--- src/rtl/pc_fetch_unit.sv ---
// rtl/pc_fetch_unit.sv - IF stage: PC register, IF/ID pipeline register, fetch fault detection
// Statistics counters are built only when FETCH_STAT_EN is defined; otherwise the ports read 0.
module pc_fetch_unit (
   input  logic        clk,
   input  logic        reset,
   input  logic        stall,
   input  logic        branch_d,
   input  logic [31:0] npc,
   input  logic        int_req,
   input  logic        eret,
   input  logic [31:0] epc,
   input  logic [31:0] instr_f,
   output logic [31:0] pc_f,
   output logic [31:0] instr_d,
   output logic [31:0] pc_d,
   output logic        valid_d,
   output logic        bd_d,
   output logic [4:0]  exc_d,
   output logic [31:0] fetch_cnt,
   output logic [31:0] stall_cnt
);

   localparam logic [31:0] RESET_PC = 32'h0000_3000;
   localparam logic [31:0] EXC_VEC  = 32'h0000_4180;
   localparam logic [31:0] TEXT_LO  = 32'h0000_3000;
   localparam logic [31:0] TEXT_HI  = 32'h0000_6FFC;
   localparam logic [4:0]  EXC_NONE = 5'd0;
   localparam logic [4:0]  EXC_ADEL = 5'd4;

   logic [31:0] pc_f_q, pc_f_d;
   logic [31:0] instr_d_q, instr_d_d;
   logic [31:0] pc_d_q, pc_d_d;
   logic        valid_d_q, valid_d_d;
   logic        bd_d_q, bd_d_d;
   logic [4:0]  exc_d_q, exc_d_d;
   logic        fetch_fault;
   logic        load_en;

   always_comb begin
      fetch_fault = (pc_f_q[1:0] != 2'b00) || (pc_f_q < TEXT_LO) || (pc_f_q > TEXT_HI);
      load_en     = !int_req && !eret && !stall;
      pc_f_d      = pc_f_q;
      instr_d_d   = instr_d_q;
      pc_d_d      = pc_d_q;
      valid_d_d   = valid_d_q;
      bd_d_d      = bd_d_q;
      exc_d_d     = exc_d_q;
      if (int_req) begin
         pc_f_d    = EXC_VEC;
         instr_d_d = 32'd0;
         pc_d_d    = EXC_VEC;
         valid_d_d = 1'b0;
         bd_d_d    = 1'b0;
         exc_d_d   = EXC_NONE;
      end else if (eret) begin
         // eret has no delay slot, so D is flushed rather than loaded
         pc_f_d    = epc;
         instr_d_d = 32'd0;
         pc_d_d    = epc;
         valid_d_d = 1'b0;
         bd_d_d    = 1'b0;
         exc_d_d   = EXC_NONE;
      end else if (load_en) begin
         pc_f_d    = branch_d ? npc : pc_f_q + 32'd4;
         instr_d_d = fetch_fault ? 32'd0 : instr_f;
         pc_d_d    = pc_f_q;
         valid_d_d = 1'b1;
         bd_d_d    = branch_d;
         exc_d_d   = fetch_fault ? EXC_ADEL : EXC_NONE;
      end
   end

   always_ff @(posedge clk) begin
      if (reset) begin
         pc_f_q    <= RESET_PC;
         instr_d_q <= 32'd0;
         pc_d_q    <= RESET_PC;
         valid_d_q <= 1'b0;
         bd_d_q    <= 1'b0;
         exc_d_q   <= EXC_NONE;
      end else begin
         pc_f_q    <= pc_f_d;
         instr_d_q <= instr_d_d;
         pc_d_q    <= pc_d_d;
         valid_d_q <= valid_d_d;
         bd_d_q    <= bd_d_d;
         exc_d_q   <= exc_d_d;
      end
   end

   assign pc_f    = pc_f_q;
   assign instr_d = instr_d_q;
   assign pc_d    = pc_d_q;
   assign valid_d = valid_d_q;
   assign bd_d    = bd_d_q;
   assign exc_d   = exc_d_q;

`ifdef FETCH_STAT_EN
   logic [31:0] fetch_cnt_q, fetch_cnt_d;
   logic [31:0] stall_cnt_q, stall_cnt_d;
   logic        stall_hold;

   always_comb begin
      stall_hold  = stall && !int_req && !eret;
      fetch_cnt_d = fetch_cnt_q + {31'd0, load_en};
      stall_cnt_d = stall_cnt_q + {31'd0, stall_hold};
   end

   always_ff @(posedge clk) begin
      if (reset) begin
         fetch_cnt_q <= 32'd0;
         stall_cnt_q <= 32'd0;
      end else begin
         fetch_cnt_q <= fetch_cnt_d;
         stall_cnt_q <= stall_cnt_d;
      end
   end

   assign fetch_cnt = fetch_cnt_q;
   assign stall_cnt = stall_cnt_q;
`else
   assign fetch_cnt = 32'd0;
   assign stall_cnt = 32'd0;
`endif

endmodule

--- config.mk ---
export PLATFORM = asap7
export DESIGN_NAME = pc_fetch_unit
export DESIGN_NICKNAME = d
export VERILOG_FILES = /design/src/rtl/pc_fetch_unit.sv
export SDC_FILE = /design/constraint.sdc
export NUM_CORES = 1
export LEC_CHECK = 0
export ABC_AREA = 1
export BUFFER_PORTS_ARGS = -buffer_cell BUFx2_ASAP7_75t_R
export CAP_MARGIN = 20
export CORE_MARGIN = 0.5
export CORE_UTILIZATION = 31
export CORNER = BC
export DETAILED_ROUTE_END_ITERATION = 10
export GPL_ROUTABILITY_DRIVEN = 0
export PLACE_DENSITY = 0.62
export SYNTH_ARGS = -nofsm -noshare
export SYNTH_HDL_FRONTEND = slang
export SYNTH_SLANG_ARGS = --single-unit
--- constraint.sdc ---
# times in ps, capacitances in fF
create_clock -name clk -period 270 [get_ports clk]
set_input_delay 40.5 -clock clk [delete_from_list [all_inputs] [get_ports clk]]
set_output_delay 40.5 -clock clk [all_outputs]
set_load 5 [all_outputs]
# Word-level counts from Yosys, hierarchy flattened
# Cells that the tools add are included.
# word_totals
regBits,103
inputBits,102
output_inout_bits,167
elab_cells,32
# op_classes
addsub,1
n_lt_le_gt_ge,2
n_mux,9
n_reduce_logical,12
# op_table
operator,n
$mux W32,6
$add A32 B3 Y32 const B,1
$gt A32 B15 Y1 const B,1
$lt A32 B14 Y1 const B,1
$mux W15,2
$reduce_bool A2 Y1,2
$logic_not A1 Y1,3
$mux W3,1
$reduce_bool A3 Y1,1
$reduce_or A3 Y1,1
$logic_and A1 B1 Y1,2
$logic_or A1 B1 Y1,2
$reduce_or A2 Y1,1

# Logic depth before layout (Yosys ltp)
# Gate-level depths: netlist of run 1.
# depth
depth_word,6
mapped_depth,9
ltp_nobuf,8

# Least setup slack after synthesis of run 1
# Ideal clock, no wire load.
# synth_timing
kind,register to register
start,"register pc_f_q[3], in the netlist pc_f[3]"
end,"register pc_f_q[21], in the netlist pc_f[21]"
setup_ps,15.4
arrival_time_ps,169.9
required_time_ps,254.6
slack_ps,84.7
path_stages_with_launch,9
n_path_buf,1
synth_period_minus_slack_ps,185.3
path_cell_list,DFFHQNx1 > NOR2x2 > NAND2x2 > NOR2x2 > BUFx12f > NAND3x2 > OA21x2 > NAND2x1 > AOI21x1
# synth_between
elab_chain_cells,4
# synth_rtl
item,line,source
from (decl),30,"logic [31:0] pc_f_q, pc_f_d;"
from (signal assigned),82,pc_f_q <= pc_f_d;
$add A32 B3 Y32,64,pc_f_d = branch_d ? npc : pc_f_q + 32'd4;
$mux W32,64,
$mux W32,63,end else if (load_en) begin
$mux W32,55,end else if (eret) begin
# No other way between the ends. The select of a mux whose other input is x is not followed.
# A chain may end at the register's enable or synchronous reset.

# Worst setup path in the final report of run 1
# layout_timing
start,"register pc_f_q[5], in the netlist pc_f[5]"
end,"register pc_f_q[20], in the netlist pc_f[20]"
# Same word-level chain as after synthesis.

==> impl_metrics.ini, run 1 <==
[status]
outcome = completed

[detailed_routing]
wl_m3_um = 1020
first_pass_iters = 4
wirelength_um = 2360
wl_per_cell_um = 1.98
wl_m4_um = 214
m2_length_um = 989
first_iter_violations = 99
via_per_inst = 6.31
vias = 7500
ant_nets = 0
drc = 0

[critical_path]
path_class = reg -> reg
rrSetupSlack_ps = 50
cpPeakStageDelay_ps = 54
critPathArrivalTime_ps = 262
crit_family = simple AND/OR/NAND/NOR gates
cp_slowest_cell = DFFHQNx1
crit_required_ps = 312
cp_max_fo = 12
crit_path_end_kind = register
path_cells = NOR2x1, NAND2x1, NOR2x2, NAND2x1, INVx2, AOI21x1, OAI21x1, AOI21x1
start_kind = register
cp.buffers_inverters = 1

[sta]
hold_viol_final = 0
slew_headroom = 0.660
finalSetupViolations = 0
worst_pin_slew_ps = 109
rsz0062_at_grt = no
period_minus_slack_ps = 220
final-max-slew-violation-count = 0
fin_worst_skew_ps = 4.09
setup_tns_ps = 0
timing.fmax_ghz = 4.54
layout_setup_ws_ps = 49.8
final.period_utilization = 0.815

[synth]
syn_area_per_cell_um2 = 0.111
synth.distinct_cells = 38
ys_seq_elements = 99
synth_area_um2 = 95.1
synth_sequential_area_ratio = 0.304
yosys_warnings = 1
synthCells = 853

[power_and_ir_drop]
vdd_drop_max_mv = 3.54
fin_total_pwr_mw = 1.30
p_per_area_nw_per_um2 = 11600
power.leakage_nw = 64.1

[clock_network]
cts_tree = built
clkTransAtPathRegs_ps = 23
ctsHoldBuffers = 3
cts_setup_buffers = 0
clock_latency_ps = 51
cts_buffers = 9
htreeDepth = 3
ctsResizeCount = 0
cts_root_buf = BUFx4
clk_path_buf_depth = 2
cts.sinks = 99

[finish]
area_growth_pct = 18.1
layout_commonest_cell = BUFx2
final_cell_mix = BUFx2 (217), INVx1 (131), NAND2x1 (123)
nets = 1157
fillers = 1588
drive_gt1_frac = 0.344
antenna_cells = 0
stdcell_count = 1188
fin_area_um2 = 112

[worst_hold_path]
min_path_type = in -> reg

[grt]
grt_util_all_layers = 0.0831
grt_pass1_vias = 7102
grt_start_max_net_pins = 36
grt_pass1_wl_um = 3590
grt-ovfl-total = 0

[placement]
placedInstanceArea_um2 = 109
numPortBuffers = 200
hpwl_um = 1850
pre_cts_slack_ps = 39.2
numPlacedInstances = 1156

[run]
maxCapViolations = 0

[floorplanning]
rows = 64
dieArea_um2 = 343
io_pins = 269
die_x_um = 18.5
core_um2 = 301
start_util = 0.316
die_h_um = 18.5
[per-layer routing]
metal	track usage	vias to the layer above	part of all wire
M6	0	0	0
M4	0.0301	157	0.091
M3	0.151	469	0.43
M1	-	2978	-
M2	0.195	3896	0.42
M5	0.0329	0	0.056
M7	0	-	0
[area by class of cell]
class                      instances  area [um^2]  share of cell area
sequential                        99         28.9               0.257
timing repair buffer             237         17.8               0.158
inverter                         144         6.50              0.0579
tap                              128         3.73              0.0332
multi-input combinational        496         50.3               0.448
clock inverter                     3        0.292             0.00260
tie                               68         2.97              0.0265
clock buffer                      13         1.90              0.0169
[synth_stat cells]
master / number / area share
AND2x4: 3 / 0.0046
NOR2x2: 5 / 0.0077
XOR2x2: 1 / 0.0017
AOI21x1: 89 / 0.11
OA21x2: 56 / 0.060
BUFx4f: 3 / 0.0037
AND3x1: 7 / 0.0064
AOI221x1: 3 / 0.0064
INVx3: 1 / 0.00077
INVx2: 10 / 0.0061
AO21x1: 88 / 0.081
OAI21x1: 21 / 0.026
AO221x1: 5 / 0.0077
NOR2x1: 41 / 0.038
BUFx2: 95 / 0.073
NAND3x2: 1 / 0.0031
TIELOx1: 1 / 0.00046
BUFx5: 1 / 0.0012
AO21x2: 1 / 0.0011
BUFx12f: 4 / 0.011
AND4x1: 5 / 0.0054
OA211x2: 10 / 0.012
BUFx6f: 1 / 0.0015
NAND2x2: 4 / 0.0061
OR2x2: 4 / 0.0037
DFFHQNx1: 99 / 0.30
BUFx4: 1 / 0.0011
AND4x2: 1 / 0.0012
AOI211x1: 1 / 0.0018
NAND3x1: 8 / 0.013
BUFx3: 8 / 0.0074
OR4x1: 1 / 0.0011
AO22x1: 3 / 0.0041
NAND2x1: 123 / 0.11
NOR3x1: 1 / 0.0017
OR3x1: 1 / 0.00092
INVx1: 133 / 0.061
AND2x2: 13 / 0.012
[through the flow]
step / utilization / hold slack (ps)
after detailed placement: 0.362 / 40.7
after floorplan: - / 38.9
after global placement: 0.362 / 40.9
after CTS: 0.370 / 0.00523
final: 0.373 / 2.89
after global routing: 0.373 / 0.00849
[power by group]
part           internal [mW]  total [mW]  switching (mW)
combinational          0.118       0.315           0.197
clock                  0.192       0.399           0.206
sequential             0.569       0.588          0.0196
total                  0.879        1.30           0.423
[worst paths after layout]
check	from	cells after the start	to
setup reg to reg	pc_f[5]$_SDFFE_PP0P_	8	pc_f[20]$_SDFFE_PP0P_
setup / recovery	pc_f[5]$_SDFFE_PP0P_	8	pc_f[20]$_SDFFE_PP0P_
hold / removal	instr_f[25]	3	instr_d[25]$_SDFFE_PP0P_
hold reg to reg	exc_d[2]$_SDFFE_PP0P_	1	exc_d[2]$_SDFFE_PP0P_
[registers in the layout (all words and copies together) (netlist names)]
name and count:
bd_d 1, instr_d 32, valid_d 1, exc_d 1
pc_d 32, pc_f 32
[worst register-to-register path, stage delays in order, from the launching register on]
cell and delay (ps):
DFFHQNx1 54, NOR2x1 25, NAND2x1 21, NOR2x2 28
NAND2x1 38, INVx2 13, AOI21x1 12, OAI21x1 11
AOI21x1 9
[logic make-up (layout without fill, tap and decap cells)]
| group | after synthesis | after routing | share of synthesized area |
|---|---|---|---|
| AND/OR/NAND/NOR | 218 | 218 | 0.218 |
| AO/OA/AOI/OAI | 277 | 277 | 0.309 |
| other | 1 | 68 | 0.000460 |
| buffers and inverters | 257 | 397 | 0.167 |
| flip-flops | 99 | 99 | 0.304 |
| XOR/XNOR | 1 | 1 | 0.00169 |
Power figures use the tool's default switching activity.
==> inputs of run 2 (changes only) <==
==> constraint.sdc (replaced) <==
# times in ps, capacitances in fF
create_clock -name clk -period 220 [get_ports clk]
set_input_delay 33 -clock clk [delete_from_list [all_inputs] [get_ports clk]]
set_output_delay 33 -clock clk [all_outputs]
set_load 5 [all_outputs]
==> impl_metrics.ini, run 2 (synthesis results as in run 1) <==
[status]
outcome = completed

[clock_network]
clock_latency_ps = 52
cts_root_buf = BUFx4
htreeDepth = 3
cts.sinks = 99
cts_setup_buffers = 0
clk_path_buf_depth = 2
cts_buffers = 9
cts_tree = built
clkTransAtPathRegs_ps = 26

[finish]
regArea_um2 = 28.9
nets = 1185
final_cell_mix = BUFx2 (236), INVx1 (131), NAND2x1 (122)
area_growth_pct = 21.1
layout_commonest_cell = BUFx2
antenna_cells = 0
drive_gt1_frac = 0.362
multiInputGateArea_um2 = 50.4
fillers = 1600

[placement]
numPortBuffers = 200
hpwl_um = 1850
pre_cts_slack_ps = 5.02

[sta]
setup_tns_ps = 0
period_minus_slack_ps = 209
finalSetupViolations = 0
fin_worst_skew_ps = 4.05
final.period_utilization = 0.950
timing.fmax_ghz = 4.79
final-max-slew-violation-count = 0
layout_setup_ws_ps = 11.0
hold_viol_final = 0
rsz0062_at_grt = no
worst_pin_slew_ps = 94.0
slew_headroom = 0.706

[detailed_routing]
wl_m4_um = 222
first_iter_violations = 129
wirelength_um = 2420
wl_per_cell_um = 1.99
ant_nets = 0
wl_m3_um = 1070
drc = 0
via_per_inst = 6.27
vias = 7628
m2_length_um = 1010
first_pass_iters = 4

[floorplanning]
rows = 64
die_h_um = 18.5
core_um2 = 301
start_util = 0.316
die_x_um = 18.5
io_pins = 269
dieArea_um2 = 343

[run]
maxCapViolations = 0

[worst_hold_path]
min_path_type = in -> reg

[power_and_ir_drop]
p_per_area_nw_per_um2 = 14000
vdd_drop_max_mv = 4.24
power.leakage_nw = 66.2
fin_total_pwr_mw = 1.61

[critical_path]
crit_required_ps = 263
path_class = reg -> reg
start_kind = register
crit_path_end_kind = register
cp_max_fo = 12
critPathArrivalTime_ps = 252

[grt]
grt_start_max_net_pins = 36
grt_pass1_vias = 7321
grt_util_all_layers = 0.0860
grt-ovfl-total = 0
grt_pass1_wl_um = 3680
-- run 2: worst max-delay path, stage by stage (launching register included) --
cell,delay [ps]
DFFHQNx1,54
NOR2x2,18
NAND2x2,16
NOR2x2,30
NAND2x2,22
OR2x2,24
NAND2x1,10
OAI21x1,11
AOI21x1,9
-- run 2: repair_timing --
| item | CTS | global route |
|---|---|---|
| setup endpoints to repair | 0 | 5 |
| gates resized for setup | 0 | 1 |
| endpoints found under the hold margin | 35 | 0 |
| hold buffers | 36 | 0 |
-- run 2: layout make-up --
class,instances,area share
tie cells,68,0.0258
well taps,128,0.0324
multi-input cells,496,0.437
repair buffers,265,0.175
flip-flops and latches,99,0.251
inverters,144,0.0564
clock inverters,5,0.00861
clock buffers,11,0.0138
-- run 2: through the flow --
| step | std cells | util | cell area [um^2] | hold slack [ps] |
|---|---|---|---|---|
| 2_1_floorplan | 920 | - | 98.0 | 37.6 |
| 3_3_place_gp | 1164 | 0.365 | 110 | 40.6 |
| 3_5_place_dp | 1164 | 0.365 | 110 | 40.5 |
| 4_1_cts | 1216 | 0.382 | 115 | 1.38 |
| 5_1_grt | 1216 | 0.382 | 115 | 1.77 |
| 6_report | 1216 | 0.382 | 115 | 4.05 |
-- run 2: routing by layer --
metal / GRT usage / vias to the layer above / part of all wire
M7: 0 / - / 0
M3: 0.161 / 486 / 0.44
M5: 0.0290 / 0 / 0.047
M1: - / 3034 / -
M6: 0 / 0 / 0
M4: 0.0276 / 160 / 0.092
M2: 0.203 / 3948 / 0.42
-- run 2: path summary, 6_finish.rpt --
| kind | startpoint | slack [ps] | endpoint | cells past startpoint |
|---|---|---|---|---|
| worst max-delay path | pc_f[3]$_SDFFE_PP0P_ | 11 | pc_f[24]$_SDFFE_PP0P_ | 8 |
| worst min-delay path | npc[9] | 4 | pc_f[9]$_SDFFE_PP0P_ | 4 |
| worst max register to register | pc_f[3]$_SDFFE_PP0P_ | 11 | pc_f[24]$_SDFFE_PP0P_ | 8 |
| worst min register to register | exc_d[2]$_SDFFE_PP0P_ | 42 | exc_d[2]$_SDFFE_PP0P_ | 1 |
-- run 2: where the power goes --
group          switching [mW]  leakage (nW)  internal [mW]
logic                   0.248          48.2          0.155
clock network           0.275          1.84          0.212
registers              0.0212          16.1          0.698
